`config.mk`:
```
export PLATFORM = asap7
export DESIGN_NAME = bnn_argmax_seq
export DESIGN_NICKNAME = d
export VERILOG_FILES = /design/src/rtl/bnn_pkg.sv /design/src/rtl/bnn_argmax_cmp.sv /design/src/rtl/bnn_argmax_seq.sv
export SDC_FILE = /design/constraint.sdc
export NUM_CORES = 1
export LEC_CHECK = 0
export ABC_AREA = 1
export ABC_CLOCK_PERIOD_IN_PS = 655
export BUFFER_PORTS_ARGS = -buffer_cell BUFx2_ASAP7_75t_R
export CORE_UTILIZATION = 58
export CORNER = WC
export DETAILED_ROUTE_END_ITERATION = 16
export PLACE_DENSITY = 0.85
export RECOVER_POWER = 50
export SYNTH_ARGS = -nofsm -noshare
export SYNTH_HDL_FRONTEND = slang
export SYNTH_SLANG_ARGS = --single-unit
```
`constraint.sdc`:
```
# times in ps, capacitances in fF
create_clock -name clk -period 655 [get_ports clk]
set_clock_uncertainty 15 [all_clocks]
set_input_delay 98.25 -clock clk [delete_from_list [all_inputs] [get_ports clk]]
set_output_delay 98.25 -clock clk [all_outputs]
set_load 1 [all_outputs]
```
`src/rtl/bnn_pkg.sv`:
```
// +----------------------------------------------------------------------------+
// | Package   : bnn_pkg                                                        |
// | Purpose   : Shared sizing constants and argmax FSM state type for the      |
// |             binary classifier datapath.                                    |
// | Revision  : 1.0  initial release                                           |
// +----------------------------------------------------------------------------+
`default_nettype none

package bnn_pkg;

    localparam int N_CLASS = 10;
    localparam int CNT_W   = 5;
    // A single class still needs a 1-bit index port.
    localparam int CLS_W   = (N_CLASS > 1) ? $clog2(N_CLASS) : 1;

    typedef enum logic [1:0] {
        IDLE = 2'd0,
        SCAN = 2'd1,
        DONE = 2'd2
    } argmax_state_t;

endpackage : bnn_pkg

`default_nettype wire

```
`src/rtl/bnn_argmax_cmp.sv`:
```
// +----------------------------------------------------------------------------+
// | Module    : bnn_argmax_cmp                                                 |
// | Purpose   : One-candidate compare/update step of the argmax (ties keep the |
// |             incumbent). Second-best tracking only with ARGMAX_MARGIN_EN.   |
// | Revision  : 1.0  initial release                                           |
// +----------------------------------------------------------------------------+
`default_nettype none

module bnn_argmax_cmp
    import bnn_pkg::*;
(
`ifdef ARGMAX_MARGIN_EN
    input  logic [CNT_W-1:0] second,
    output logic [CNT_W-1:0] second_nxt,
`endif
    input  logic [CNT_W-1:0] candidate,
    input  logic [CNT_W-1:0] best,
    input  logic [CLS_W-1:0] best_idx,
    input  logic [CLS_W-1:0] idx,
    output logic [CNT_W-1:0] best_nxt,
    output logic [CLS_W-1:0] best_idx_nxt
);

    always_comb begin
        best_nxt     = best;
        best_idx_nxt = best_idx;
`ifdef ARGMAX_MARGIN_EN
        second_nxt   = second;
`endif
        // Strict compare: an equal candidate never displaces the lower index.
        if (candidate > best) begin
            best_nxt     = candidate;
            best_idx_nxt = idx;
`ifdef ARGMAX_MARGIN_EN
            second_nxt   = best;
        end else if (candidate > second) begin
            second_nxt   = candidate;
`endif
        end
    end

endmodule : bnn_argmax_cmp

`default_nettype wire

```
`src/rtl/bnn_argmax_seq.sv`:
```
// +----------------------------------------------------------------------------+
// | Module    : bnn_argmax_seq                                                 |
// | Purpose   : Sequential argmax over a packed popcount vector, one class per |
// |             clock; optional best-minus-second margin (ARGMAX_MARGIN_EN).   |
// | Revision  : 1.0  initial release                                           |
// +----------------------------------------------------------------------------+
`default_nettype none

module bnn_argmax_seq
    import bnn_pkg::*;
(
    input  logic                     clk,
    input  logic                     rst,
    input  logic                     in_valid,
    output logic                     in_ready,
    input  logic [N_CLASS*CNT_W-1:0] in_counts,
    output logic                     out_valid,
    input  logic                     out_ready,
    output logic [CLS_W-1:0]         out_class,
`ifdef ARGMAX_MARGIN_EN
    output logic [CNT_W-1:0]         out_margin,
`endif
    output logic [CNT_W-1:0]         out_score
);

    localparam logic [CLS_W-1:0] C_LAST_IDX = CLS_W'(N_CLASS - 1);
    localparam logic [CLS_W-1:0] C_ONE_IDX  = CLS_W'(1);

    argmax_state_t            state_q, state_d;
    logic [N_CLASS*CNT_W-1:0] cap_q, cap_d;
    logic [CLS_W-1:0]         idx_q, idx_d;
    logic [CNT_W-1:0]         best_q, best_d;
    logic [CLS_W-1:0]         best_idx_q, best_idx_d;
    logic [CNT_W-1:0]         w_candidate;
    logic [CNT_W-1:0]         w_best_nxt;
    logic [CLS_W-1:0]         w_best_idx_nxt;
`ifdef ARGMAX_MARGIN_EN
    logic [CNT_W-1:0]         second_q, second_d;
    logic [CNT_W-1:0]         w_second_nxt;
`endif

    assign w_candidate = cap_q[idx_q*CNT_W +: CNT_W];

    bnn_argmax_cmp u_cmp (
`ifdef ARGMAX_MARGIN_EN
        .second       (second_q),
        .second_nxt   (w_second_nxt),
`endif
        .candidate    (w_candidate),
        .best         (best_q),
        .best_idx     (best_idx_q),
        .idx          (idx_q),
        .best_nxt     (w_best_nxt),
        .best_idx_nxt (w_best_idx_nxt)
    );

    always_ff @(posedge clk or posedge rst) begin
        if (rst) begin
            state_q    <= IDLE;
            cap_q      <= '0;
            idx_q      <= '0;
            best_q     <= '0;
            best_idx_q <= '0;
`ifdef ARGMAX_MARGIN_EN
            second_q   <= '0;
`endif
        end else begin
            state_q    <= state_d;
            cap_q      <= cap_d;
            idx_q      <= idx_d;
            best_q     <= best_d;
            best_idx_q <= best_idx_d;
`ifdef ARGMAX_MARGIN_EN
            second_q   <= second_d;
`endif
        end
    end

    always_comb begin
        state_d = state_q;
        case (state_q)
            IDLE:    if (in_valid) state_d = (N_CLASS == 1) ? DONE : SCAN;
            SCAN:    if (idx_q == C_LAST_IDX) state_d = DONE;
            DONE:    if (out_ready) state_d = IDLE;
            default: state_d = IDLE;
        endcase
    end

    // Datapath next-state: seed from class 0 on capture, fold one class per SCAN edge.
    always_comb begin
        cap_d      = cap_q;
        idx_d      = idx_q;
        best_d     = best_q;
        best_idx_d = best_idx_q;
`ifdef ARGMAX_MARGIN_EN
        second_d   = second_q;
`endif
        if (state_q == IDLE && in_valid) begin
            cap_d      = in_counts;
            idx_d      = C_ONE_IDX;
            best_d     = in_counts[CNT_W-1:0];
            best_idx_d = '0;
`ifdef ARGMAX_MARGIN_EN
            second_d   = '0;
`endif
        end else if (state_q == SCAN) begin
            idx_d      = idx_q + C_ONE_IDX;
            best_d     = w_best_nxt;
            best_idx_d = w_best_idx_nxt;
`ifdef ARGMAX_MARGIN_EN
            second_d   = w_second_nxt;
`endif
        end
    end

    always_comb begin
        in_ready   = (state_q == IDLE);
        out_valid  = (state_q == DONE);
        out_class  = best_idx_q;
        out_score  = best_q;
`ifdef ARGMAX_MARGIN_EN
        out_margin = best_q - second_q;
`endif
    end

endmodule : bnn_argmax_seq

`default_nettype wire

```
## Yosys cells after proc, flatten, opt, wreduce, memory -nomap -nowiden

Index checks and enable logic that the tools add are counted.

- Input bits: 54
- Register bits: 65
- Word-level logic and storage cells: 33
- Output and inout bits: 11

- Reductions and logical operators: 6
- Shift-type cells: 1
- $add $sub $neg: 1
- $mul: 1
- Order comparisons: 1
- Equality and inequality tests: 6
- Multiplexer cells: 12

Operator list:

| cell | count |
|---|---|
| $shiftx A50 B8 Y5 | 1 |
| $mux W4 | 5 |
| $mux W5 | 3 |
| $mul A4 B3 Y7 const B | 1 |
| $mux W2 | 3 |
| $pmux W2 S3 | 1 |
| $gt A5 B5 Y1 | 1 |
| $add A4 B1 Y4 const B | 1 |
| $eq A4 B4 Y1 const B | 1 |
| $ne A2 B2 Y1 const B | 2 |
| $reduce_bool A2 Y1 | 2 |
| $reduce_and A3 Y1 | 1 |
| $eq A2 B1 Y1 const B | 1 |
| $eq A2 B2 Y1 const B | 1 |
| $logic_not A2 Y1 | 1 |
| $ne A2 B1 Y1 const B | 1 |
| $reduce_and A2 Y1 | 1 |
| $logic_and A1 B1 Y1 | 1 |

## Logic depth before layout (Yosys ltp)

Gate-level depths: netlist of run 1.

- Word-level depth: 6
- Depth in mapped cells: 13
- Gate-level depth less buffers: 12

## Modules after synthesis

Synthesis of run 1 repeated with hierarchy kept, for this count alone.

- Cell total of the unflattened synthesis: 385
- Area total of the unflattened synthesis: 56.323 um2

Modules (own cells, without submodules):

| module | cells an instance | sequential area each (um2) | area an instance (um2) | times used |
|---|---|---|---|---|
| bnn_argmax_seq | 337 | 24.640 | 50.695 | 1 |
| bnn_argmax_cmp | 48 | 0.000 | 5.628 | 1 |

## Least setup slack after synthesis of run 1

Ideal clock, no wire load.

- Path kind: register -> register
- Start point: register idx_q[0]
- End point: register best_idx_q[0], in the netlist out_class[0]
- Buffers on the path: 2
- Clock period less this slack: 556.0 ps
- Setup slack: 99.0 ps
- Required time: 602.8 ps
- Stages on the path, launching flop included: 12
- Library setup time: 37.2 ps
- Arrival: 503.8 ps
- Cell sequence: DFFASRHQNx1 BUFx12f BUFx12f AOI21x1 OAI21x1 NAND3x1 AOI21x1 AOI22x1 AOI21x1 AOI21x1 NAND2x1 NAND2x1

- Word-level cells in the longest chain between the ends: 5
- Elaborated cells on any way between the ends: 8
- Those cells by class: 1 x mul; 1 x order compare; 1 x shift; 3 x mux; 2 x reduce/logical

Ends and longest elaborated chain:

| item | line | RTL |
|---|---|---|
| start, declared | bnn_argmax_seq.sv:31 | `logic [CLS_W-1:0] idx_q, idx_d;` |
| start signal, assigned | bnn_argmax_seq.sv:70 | `idx_q <= idx_d;` |
| $mul A4 B3 Y7 | bnn_argmax_seq.sv:42 | `assign w_candidate = cap_q[idx_q*CNT_W +: CNT_W];` |
| $shiftx A50 B8 Y5 | bnn_argmax_seq.sv:42 |  |
| $gt A5 B5 Y1 | bnn_argmax_cmp.sv:31 | `if (candidate > best) begin` |
| $reduce_bool A2 Y1 (no source line) | n/a |  |
| $reduce_and A2 Y1 (no source line) | n/a |  |
| end signal, assigned | bnn_argmax_seq.sv:72 | `best_idx_q <= best_idx_d;` |
| end, declared | bnn_argmax_seq.sv:33 | `logic [CLS_W-1:0] best_idx_q, best_idx_d;` |

Several ways; a longest one is shown, not always the timed one. The select of a mux whose other input is x is not followed.
A chain may end at the register's enable or synchronous reset.

## Worst setup path in the final report of run 1

- Start point: register idx_q[0]
- End point: register best_idx_q[3], in the netlist out_class[3]

- Word-level cells in the longest chain between the ends: 5

Ends and longest elaborated chain:

| item | line |
|---|---|
| $mul A4 B3 Y7 | bnn_argmax_seq.sv:42 |
| $shiftx A50 B8 Y5 | bnn_argmax_seq.sv:42 |
| $gt A5 B5 Y1 | bnn_argmax_cmp.sv:31 |
| $reduce_bool A2 Y1 (no source line) | n/a |
| $reduce_and A2 Y1 (no source line) | n/a |

No other way between the ends.

==> results.toml, run 1 <==
[critical_path]
crit_chain = "BUFx2 > AND2x2 > AOI211x1 > OAI21x1 > OAI21x1 > NOR2x1 > NOR2x1 > NAND3x1 > AOI21x1 > NAND2x1 > NAND2x1"
crit_path_start_kind = "flop"
required_ps = 704
arrival_ps = 675
cpPeakStageDelay_ps = 135
worst_path_max_delay_cell = "DFFASRHQNx1"
endpoint_kind = "flop"
critical_path_class = "flop to flop"
crit_fanout = 15

[synthesis]
ys_types = 29
yosys.area.top_type_share_pct = 44.4
yosys-top-cells-area = "DFFASRHQNx1 (44%), NOR2x1 (14%), AO21x1 (9.0%)"
synth.most_common_cell = "NOR2x1"
syn_area_um2 = 55.5
async_reset_ff_share_pct = 100
synth_area_leader_cell = "DFFASRHQNx1"
yosys-top-cells-count = "NOR2x1 (87), DFFASRHQNx1 (65), AO21x1 (57)"
yosys_most_used_dff = "DFFASRHQNx1"
synth_seq_cells = 65
synth_area_per_cell_um2 = 0.139
syn_inst = 399
ys_seq_area_share_pct = 44.4
ys_warn_count = 1

[sta]
rsz0062_at_grt = "false"
period_share_pct = 95.6
whs_ps = 9.78
min_period_ps = 626
drv_slew = 51
hold_viol = 0
fmax_mhz = 1600
slew_headroom_pct = -102
worst_pin_slew_ps = 645
setup-tns-final_ps = 0
setup_viol = 0

[global_route]
grt_use_total_pct = 9.61
grt_pass1_wl_um = 1730
overflow = 0
first_global_vias = 3726
grt_max_degree = 98

[drt]
vias = 3748
drcViolationCount = 0
wirelength_m2_um = 362
detail-route-antenna-nets = 0
wl_m4_um = 107
drtIter0Drc = 102
avgViaCountPerCell = 6.26
drt-pass1-iter-count = 4
totalWireLength_um = 1010
m3WireLength_um = 491
wire_per_inst_um = 1.68

[clock_network]
clkSinkCount = 65
clockBufferDepth = 2
tritoncts = "built"
root_buffer = "BUFx2"
clk_latency_ps = 95
clkTransAtPathRegs_ps = 52
cts_made_buffers = 9
holdBufCountCts = 0
htree_levels = 3

[floorplan]
die_w_um = 11.8
die_area_um2 = 139
die_h_um = 11.8
io_pins = 65
rows = 35
coreArea_um2 = 91.9
start_util_pct = 60.4

[cells_and_area]
layout-drive-gt1-share_pct = 21.2
finalNonFillerCells = 599
n_antenna_cell = 0
layout.nets = 578
area_delta_synth_final_pct = 16.8
stdcell_area_um2 = 64.8

[worst_hold_path]
hold_class = "input pin to flop"

[placement]
gp_congestion = 0.560
post-dp-hpwl_um = 780
placed_cell_area_um2 = 62.9
dp.cells = 580
io_buffers = 64

[power_and_ir_drop]
p_per_area_mw_per_mm2 = 9200
p_leak_nw = 536
vdd_drop_max_mv = 4.10

[run]
maxCapViolations = 0

[outcome]
violations = "max-slew violations"
outcome = "finished, violations left"
==> flip-flops by register name, summed over array words and instances (netlist names) <==
signal,flops
cap_q,50
idx_q,4
out_class,4
out_score,5
state_q,2
==> layout make-up <==
| class | instances | area, µm² |
|---|---|---|
| clock buffers | 15 | 1.53 |
| clock inverters | 1 | 0.0729 |
| fillers | 535 | 27.0 |
| inverters | 40 | 1.92 |
| multi-input cells | 268 | 26.1 |
| flip-flops and latches | 65 | 24.6 |
| well taps | 70 | 2.04 |
| tie cells | 65 | 2.84 |
| repair buffers | 75 | 5.63 |
==> metal layers <==
layer  GRT usage [%]  up-vias  share of wire (%)
M2              21.4     2002                 36
M4              3.33       43                 11
M1                 -     1463                  -
M3              19.0      240                 49
M7                 0        -                  0
M6                 0        0                  0
M5              3.54        0                4.8
==> critical path, delay by kind of cell, from the launching register on <==
kind	cells	cell delay [ps]
DFF	1	135
buffers and inverters	1	84
and+or+nand+nor	6	188
AOI/OAI and AO/OA	4	171
==> kinds of logic (layout without fill, tap and decap cells) <==
kind of cell / count (synthesis) / after routing / synth area share, %
other: 1 / 65 / 0.0788
AOI/OAI and AO/OA: 113 / 113 / 21.3
and+or+nand+nor: 154 / 154 / 25.5
buffers and inverters: 65 / 131 / 8.43
DFF: 65 / 65 / 44.4
xor gates and xnor gates: 1 / 1 / 0.289
==> worst paths after layout <==
path	startpoint	endpoint	slack [ps]	cells after the start
max	idx_q[0]	out_class[3]	29	11
min	in_counts[6]	cap_q[6]	10	2
max reg2reg	idx_q[0]	out_class[3]	29	11
min reg2reg	cap_q[3]	cap_q[3]	79	1
max in group asynchronous	rst	out_class[1]	192	3
min in group asynchronous	rst	cap_q[12]	162	2
==> placed cells by master, fill, tap and decap left out <==
cell type / count
NOR2x1: 87
BUFx2: 83
DFFASRHQNx1: 65
TIEHIx1: 65
AO21x1: 57
NAND2x1: 39
INVx1: 33
OAI21x1: 27
AOI21x1: 16
AND3x1: 9
AND2x2: 6
INVx2: 4
NAND3x1: 4
AOI211x1: 4
AO32x1: 3
NAND2x2: 3
OR3x1: 3
BUFx8: 3
INVx4: 2
INVx3: 2
NOR2x2: 2
OA21x2: 2
AOI22x1: 2
OAI22x1: 2
BUFx6f: 2
XOR2x2: 1
NOR3x1: 1
BUFx10: 1
BUFx3: 1
==> report_power, final <==
part	switching (mW)	internal, mW	leakage (nW)
registers	0.0401	0.156	150
clock network	0.0313	0.0305	25.6
logic	0.196	0.142	360
total	0.267	0.329	536
==> per-stage QoR <==
stage	worst slack (ps)	utilization [%]	total power, mW
after floorplan	99.0	-	0.506
after detailed placement	3.31	68.5	0.530
after global routing	4.65	70.6	0.624
after CTS	11.2	70.4	0.592
after global placement	34.5	68.5	0.523
final	29.0	70.6	0.596
==> timing repair <==
action | in CTS | in global routing
pin swaps | 0 | 1
setup endpoints to repair | 1 | 9
setup buffers | 2 | 1
gates resized for setup | 0 | 0
hold endpoints to repair | 0 | 0
(Power assumes the default switching activity.)
==> run 2: changes to the inputs <==
--- a/config.mk
+++ b/config.mk
@@ -13,6 +13,9 @@
 export DETAILED_ROUTE_END_ITERATION = 16
 export PLACE_DENSITY = 0.85
 export RECOVER_POWER = 50
+export SLEW_MARGIN = 30
 export SYNTH_ARGS = -nofsm -noshare
 export SYNTH_HDL_FRONTEND = slang
+export SYNTH_HIERARCHICAL = 1
+export SYNTH_MINIMUM_KEEP_SIZE = 0
 export SYNTH_SLANG_ARGS = --single-unit
==> results.toml, run 2 <==
[power_and_ir_drop]
pwr-share-seq_pct = 32.2
vdd_drop_max_mv = 3.99
switchingPower_uw = 269
sw_frac_of_total_pct = 44.5
power_uw = 604
p_comb_share_pct = 57.7
p_clk_share_pct = 10.1
p_per_area_mw_per_mm2 = 9160
p_leak_nw = 570
p_int_uw = 334

[global_route]
overflow = 0
first_global_vias = 3608
grt_use_total_pct = 9.65
grt_max_degree = 56
grt_pass1_wl_um = 1710

[outcome]
outcome = "finished, final reports clean"

[floorplan]
rows = 36
start_util_pct = 59.0
io_pins = 65
die_area_um2 = 141
die_h_um = 11.9
coreArea_um2 = 95.5
die_w_um = 11.9

[drt]
detail-route-antenna-nets = 0
drtIter0Drc = 75
vias = 3826
drcViolationCount = 0
totalWireLength_um = 1050
wire_per_inst_um = 1.77
avgViaCountPerCell = 6.47
drt-pass1-iter-count = 4

[worst_hold_path]
hold_class = "input pin to flop"
whs_path_depth = 2

[synthesis]
syn_inst = 385
synth_seq_cells = 65
ys_types = 29
yosys_most_used_dff = "DFFASRHQNx1"
synth.most_common_cell = "DFFASRHQNx1"
yosys-top-cells-area = "DFFASRHQNx1 (44%), NOR2x1 (9.6%), OAI21x1 (8.5%)"
yosys-top-cells-count = "DFFASRHQNx1 (65), NOR2x1 (62), AO21x1 (50)"
yosys.area.top_type_share_pct = 43.7
synth_area_leader_cell = "DFFASRHQNx1"
async_reset_ff_share_pct = 100
ys_seq_area_share_pct = 43.7
synth_area_per_cell_um2 = 0.146
ys_warn_count = 33
syn_area_um2 = 56.3

[sta]
rsz0062_at_grt = "false"
fmax_mhz = 1610
drv_slew = 0
slew_headroom_pct = 37.6
min_period_ps = 621
period_share_pct = 94.8
worst_pin_slew_ps = 200
hold_viol = 0
setup-tns-final_ps = 0
setup_viol = 0

[critical_path]
worst_path_max_delay_cell = "DFFASRHQNx1"
arrival_ps = 665
crit_chain = "BUFx6f > NOR2x2 > AOI21x1 > OAI21x1 > NOR2x1 > OAI21x1 > INVx1 > AOI22x1 > NAND2x1 > NOR2x2 > OAI21x1 > NAND2x2 > OAI21x1 > AOI22x1"
timing.critical_path.buf_inv = 2
critical_path_class = "flop to flop"
reg2reg_depth = 14
cpPeakStageDelay_ps = 121
path_common_cell = "OAI21x1"
crit_path_start_kind = "flop"
crit_fanout = 18
endpoint_kind = "flop"
required_ps = 699
cp_num_cells = 14
critPathTopFamily = "compound AO/OA/AOI/OAI gates"

[cells_and_area]
fill_cells = 522
layout.nets = 570
stdcell_area_um2 = 65.9
final_util_pct = 69.0
mostFrequentLayoutCells = "BUFx2 (85), DFFASRHQNx1 (65), TIEHIx1 (65), NOR2x1 (61), AO21x1 (50)"
largest_register_ffs = 50
area_delta_synth_final_pct = 17.1
layout-drive-gt1-share_pct = 24.3
n_antenna_cell = 0
final_common_cell = "BUFx2"
top_register = "cap_q"

[clock_network]
clkTransAtPathRegs_ps = 49
cts_made_buffers = 9
clkSinkCount = 65
htree_levels = 3
clk_latency_ps = 94
tritoncts = "built"
clockBufferDepth = 2
root_buffer = "BUFx2"

[placement]
io_buffers = 64
gp_congestion = 0.576
placed_cell_area_um2 = 64.1
post-dp-hpwl_um = 834

[run]
maxCapViolations = 0
[run 2: cell families after synthesis]
family / count (synthesis) / synth area share [%]
AOI/OAI and AO/OA: 129 / 25.4
xor gates and xnor gates: 1 / 0.285
buffers and inverters: 70 / 9.45
DFF: 65 / 43.7
other: 1 / 0.0777
and+or+nand+nor: 119 / 21.0
[run 2: layout make-up]
type / count / area [µm²] / area share, %
tap: 72 / 2.10 / 3.18
clock buffer: 13 / 1.44 / 2.19
tie: 65 / 2.84 / 4.31
timing repair buffer: 84 / 6.59 / 10.0
multi-input combinational: 249 / 26.3 / 39.8
sequential: 65 / 24.6 / 37.4
inverter: 42 / 1.98 / 3.01
clock inverter: 1 / 0.0729 / 0.111
[run 2: worst paths after layout]
kind / startpoint / end / slack, ps
worst max register to register: idx_q[0] / out_score[3] / 34
min in group asynchronous: rst / cap_q[44] / 23
worst max-delay path: idx_q[0] / out_score[3] / 34
max in group asynchronous: rst / state_q[1] / 293
worst min-delay path: in_counts[28] / cap_q[28] / 10
worst min register to register: cap_q[2] / cap_q[2] / 66
[run 2: metal layers]
layer | GRT usage, % | routed length, µm
M6 | 0 | 0
M4 | 3.58 | 109
M3 | 20.1 | 548
M2 | 21.3 | 355
M5 | 2.41 | 35
M7 | 0 | 0
[run 2: power groups by stage]
| stage | sequential, mW | clock (mW) | combinational (mW) |
|---|---|---|---|
| floorplan | 0.189 | 0 | 0.315 |
| global placement | 0.196 | 0 | 0.329 |
| detailed placement | 0.197 | 0 | 0.336 |
| CTS | 0.194 | 0.0613 | 0.342 |
| global route | 0.197 | 0.0641 | 0.365 |
| finish | 0.194 | 0.0611 | 0.348 |
[run 2: per-stage QoR]
stage	hold WS, ps	setup slack, ps	std cells
6_report	10.3	34.1	591
5_1_grt	1.76	9.04	591
4_1_cts	7.95	1.17	587
3_5_place_dp	66.9	-10.6	570
3_3_place_gp	66.4	2.16	567
2_1_floorplan	62.9	44.7	449
[run 2: repair_timing]
action                     in CTS  in global routing
resized for setup               0                  1
setup endpoints to repair       6                  8
setup buffers                   2                  2
pin swaps                       1                  1
hold endpoints to repair        4                  0
hold buffers                    1                  0
[run 2: worst reg2reg max path: cells and delay by family (launching register included)]
family / cells / stage delay (ps)
and+or+nand+nor: 5 / 174
buffers and inverters: 2 / 80
DFF: 1 / 121
AOI/OAI and AO/OA: 7 / 198
==> run 3: changes to the inputs <==
==> constraint.sdc (replaced) <==
# times in ps, capacitances in fF
create_clock -name clk -period 655 [get_ports clk]
set_clock_uncertainty 15 [all_clocks]
set_input_delay 131 -clock clk [delete_from_list [all_inputs] [get_ports clk]]
set_output_delay 131 -clock clk [all_outputs]
set_load 1 [all_outputs]
==> results.toml, run 3 (synthesis gave the netlist of run 2 again) <==
[critical_path]
path_common_cell = "OAI21x1"
critical_path_class = "flop to flop"
arrival_ps = 662
critPathTopFamily = "simple AND/OR/NAND/NOR gates"
crit_fanout = 17
cpPeakStageDelay_ps = 118
crit_chain = "BUFx3 > NAND2x1 > OAI21x1 > AOI211x1 > OAI21x1 > INVx1 > AOI22x1 > NAND3x2 > NAND3x1 > NAND2x2 > OAI21x1 > AOI22x1"
crit_path_start_kind = "flop"
timing.critical_path.buf_inv = 2
required_ps = 701
worst_path_max_delay_cell = "DFFASRHQNx1"
endpoint_kind = "flop"

[drt]
vias = 3754
drtIter0Drc = 82
detail-route-antenna-nets = 0
drcViolationCount = 0
avgViaCountPerCell = 6.35
drt-pass1-iter-count = 4
totalWireLength_um = 1070
wire_per_inst_um = 1.81

[global_route]
grt_use_total_pct = 9.92
grt_pass1_wl_um = 1750
first_global_vias = 3693
grt_max_degree = 60
overflow = 0

[power_and_ir_drop]
vdd_drop_max_mv = 4.53
p_leak_nw = 575
p_per_area_mw_per_mm2 = 9070

[cells_and_area]
top_register = "cap_q"
layout-drive-gt1-share_pct = 24.3
final_common_cell = "BUFx2"
mostFrequentLayoutCells = "BUFx2 (84), DFFASRHQNx1 (65), TIEHIx1 (65), NOR2x1 (61), AO21x1 (50)"
area_delta_synth_final_pct = 17.0
largest_register_ffs = 50
final_util_pct = 69.0
n_antenna_cell = 0
fill_cells = 500
layout.nets = 568
stdcell_area_um2 = 65.9

[run]
maxCapViolations = 0

[sta]
rsz0062_at_grt = "false"
period_share_pct = 94.0
min_period_ps = 616
fmax_mhz = 1620
worst_pin_slew_ps = 267
finalWorstSetupSlack_ps = 39.3
setup-tns-final_ps = 0
drv_slew = 0
whs_ps = 38.6
slew_headroom_pct = 16.5
hold_viol = 0
setup_viol = 0

[clock_network]
cts_made_buffers = 9
htree_levels = 3
tritoncts = "built"
clockBufferDepth = 2
clkSinkCount = 65
holdBufCountCts = 0
clk_latency_ps = 97
root_buffer = "BUFx2"
clkTransAtPathRegs_ps = 55

[floorplan]
io_pins = 65
coreArea_um2 = 95.5
die_h_um = 11.9
start_util_pct = 59.0
die_w_um = 11.9
rows = 36
die_area_um2 = 141

[worst_hold_path]
hold_class = "input pin to flop"

[placement]
post-dp-hpwl_um = 836
placed_cell_area_um2 = 64.1
gp_congestion = 0.593
io_buffers = 64
dpl_worst_slack_ps = 15.2

[outcome]
outcome = "finished, final reports clean"
-- run 3: cell types whose count changed in the layout (fill, tap and decap cells not counted) --
cell,before,now
BUFx12f,0,1
BUFx3,5,3
INVx5,0,1
INVx4,1,3
BUFx6f,2,3
BUFx10,3,1
BUFx8,1,0
BUFx2,85,84
INVx6,0,1
-- run 3: per-layer routing --
layer  GRT usage, %  vias to the layer above  wire length, µm
M7                0                        -                0
M6                0                        0                0
M5             3.31                        0               47
M4             3.37                       41              107
M3             20.6                      249              558
M2             21.4                     2014              356
M1                -                     1450                -
-- run 3: worst paths after layout --
| kind | start | slack, ps | end | cells past startpoint |
|---|---|---|---|---|
| setup / recovery | idx_q[0] | 39 | out_score[0] | 12 |
| hold reg to reg | cap_q[3] | 67 | cap_q[3] | 1 |
| max in group asynchronous | rst | 260 | state_q[1] | 4 |
| min in group asynchronous | rst | 79 | cap_q[45] | 2 |
| hold / removal | in_counts[30] | 39 | cap_q[30] | 2 |
| setup reg to reg | idx_q[0] | 39 | out_score[0] | 12 |
-- run 3: timing repair --
| item | 4_1_cts | 5_1_grt |
|---|---|---|
| resized for setup | 0 | 1 |
| setup buffers | 0 | 2 |
| setup endpoints to repair | 0 | 8 |
-- run 3: area by class of cell --
| type | count | area [µm²] | share of cell area (%) |
|---|---|---|---|
| clock buffer | 11 | 0.933 | 1.42 |
| inverter | 42 | 1.98 | 3.01 |
| timing repair buffer | 82 | 6.68 | 10.1 |
| sequential | 65 | 24.6 | 37.4 |
| clock inverter | 5 | 0.467 | 0.708 |
| tap | 72 | 2.10 | 3.19 |
| tie | 65 | 2.84 | 4.31 |
| multi-input combinational | 249 | 26.3 | 39.8 |
-- run 3: worst reg2reg max path: stages, from the launching register on --
cell,delay [ps]
DFFASRHQNx1,118
BUFx3,65
NAND2x1,66
OAI21x1,28
AOI211x1,29
OAI21x1,27
INVx1,31
AOI22x1,34
NAND3x2,66
NAND3x1,37
NAND2x2,23
OAI21x1,17
AOI22x1,23
-- run 3: metrics by stage --
stage / total power [mW] / cells
final: 0.597 / 591
after global routing: 0.623 / 591
after CTS: 0.590 / 587
after detailed placement: 0.535 / 571
after global placement: 0.528 / 569
after floorplan: 0.503 / 449
-- run 3: power by group --
group,switching [mW],total (mW),internal (mW),leakage (nW)
logic,0.200,0.348,0.148,402
registers,0.0377,0.193,0.155,152
clock network,0.0352,0.0558,0.0205,21.5
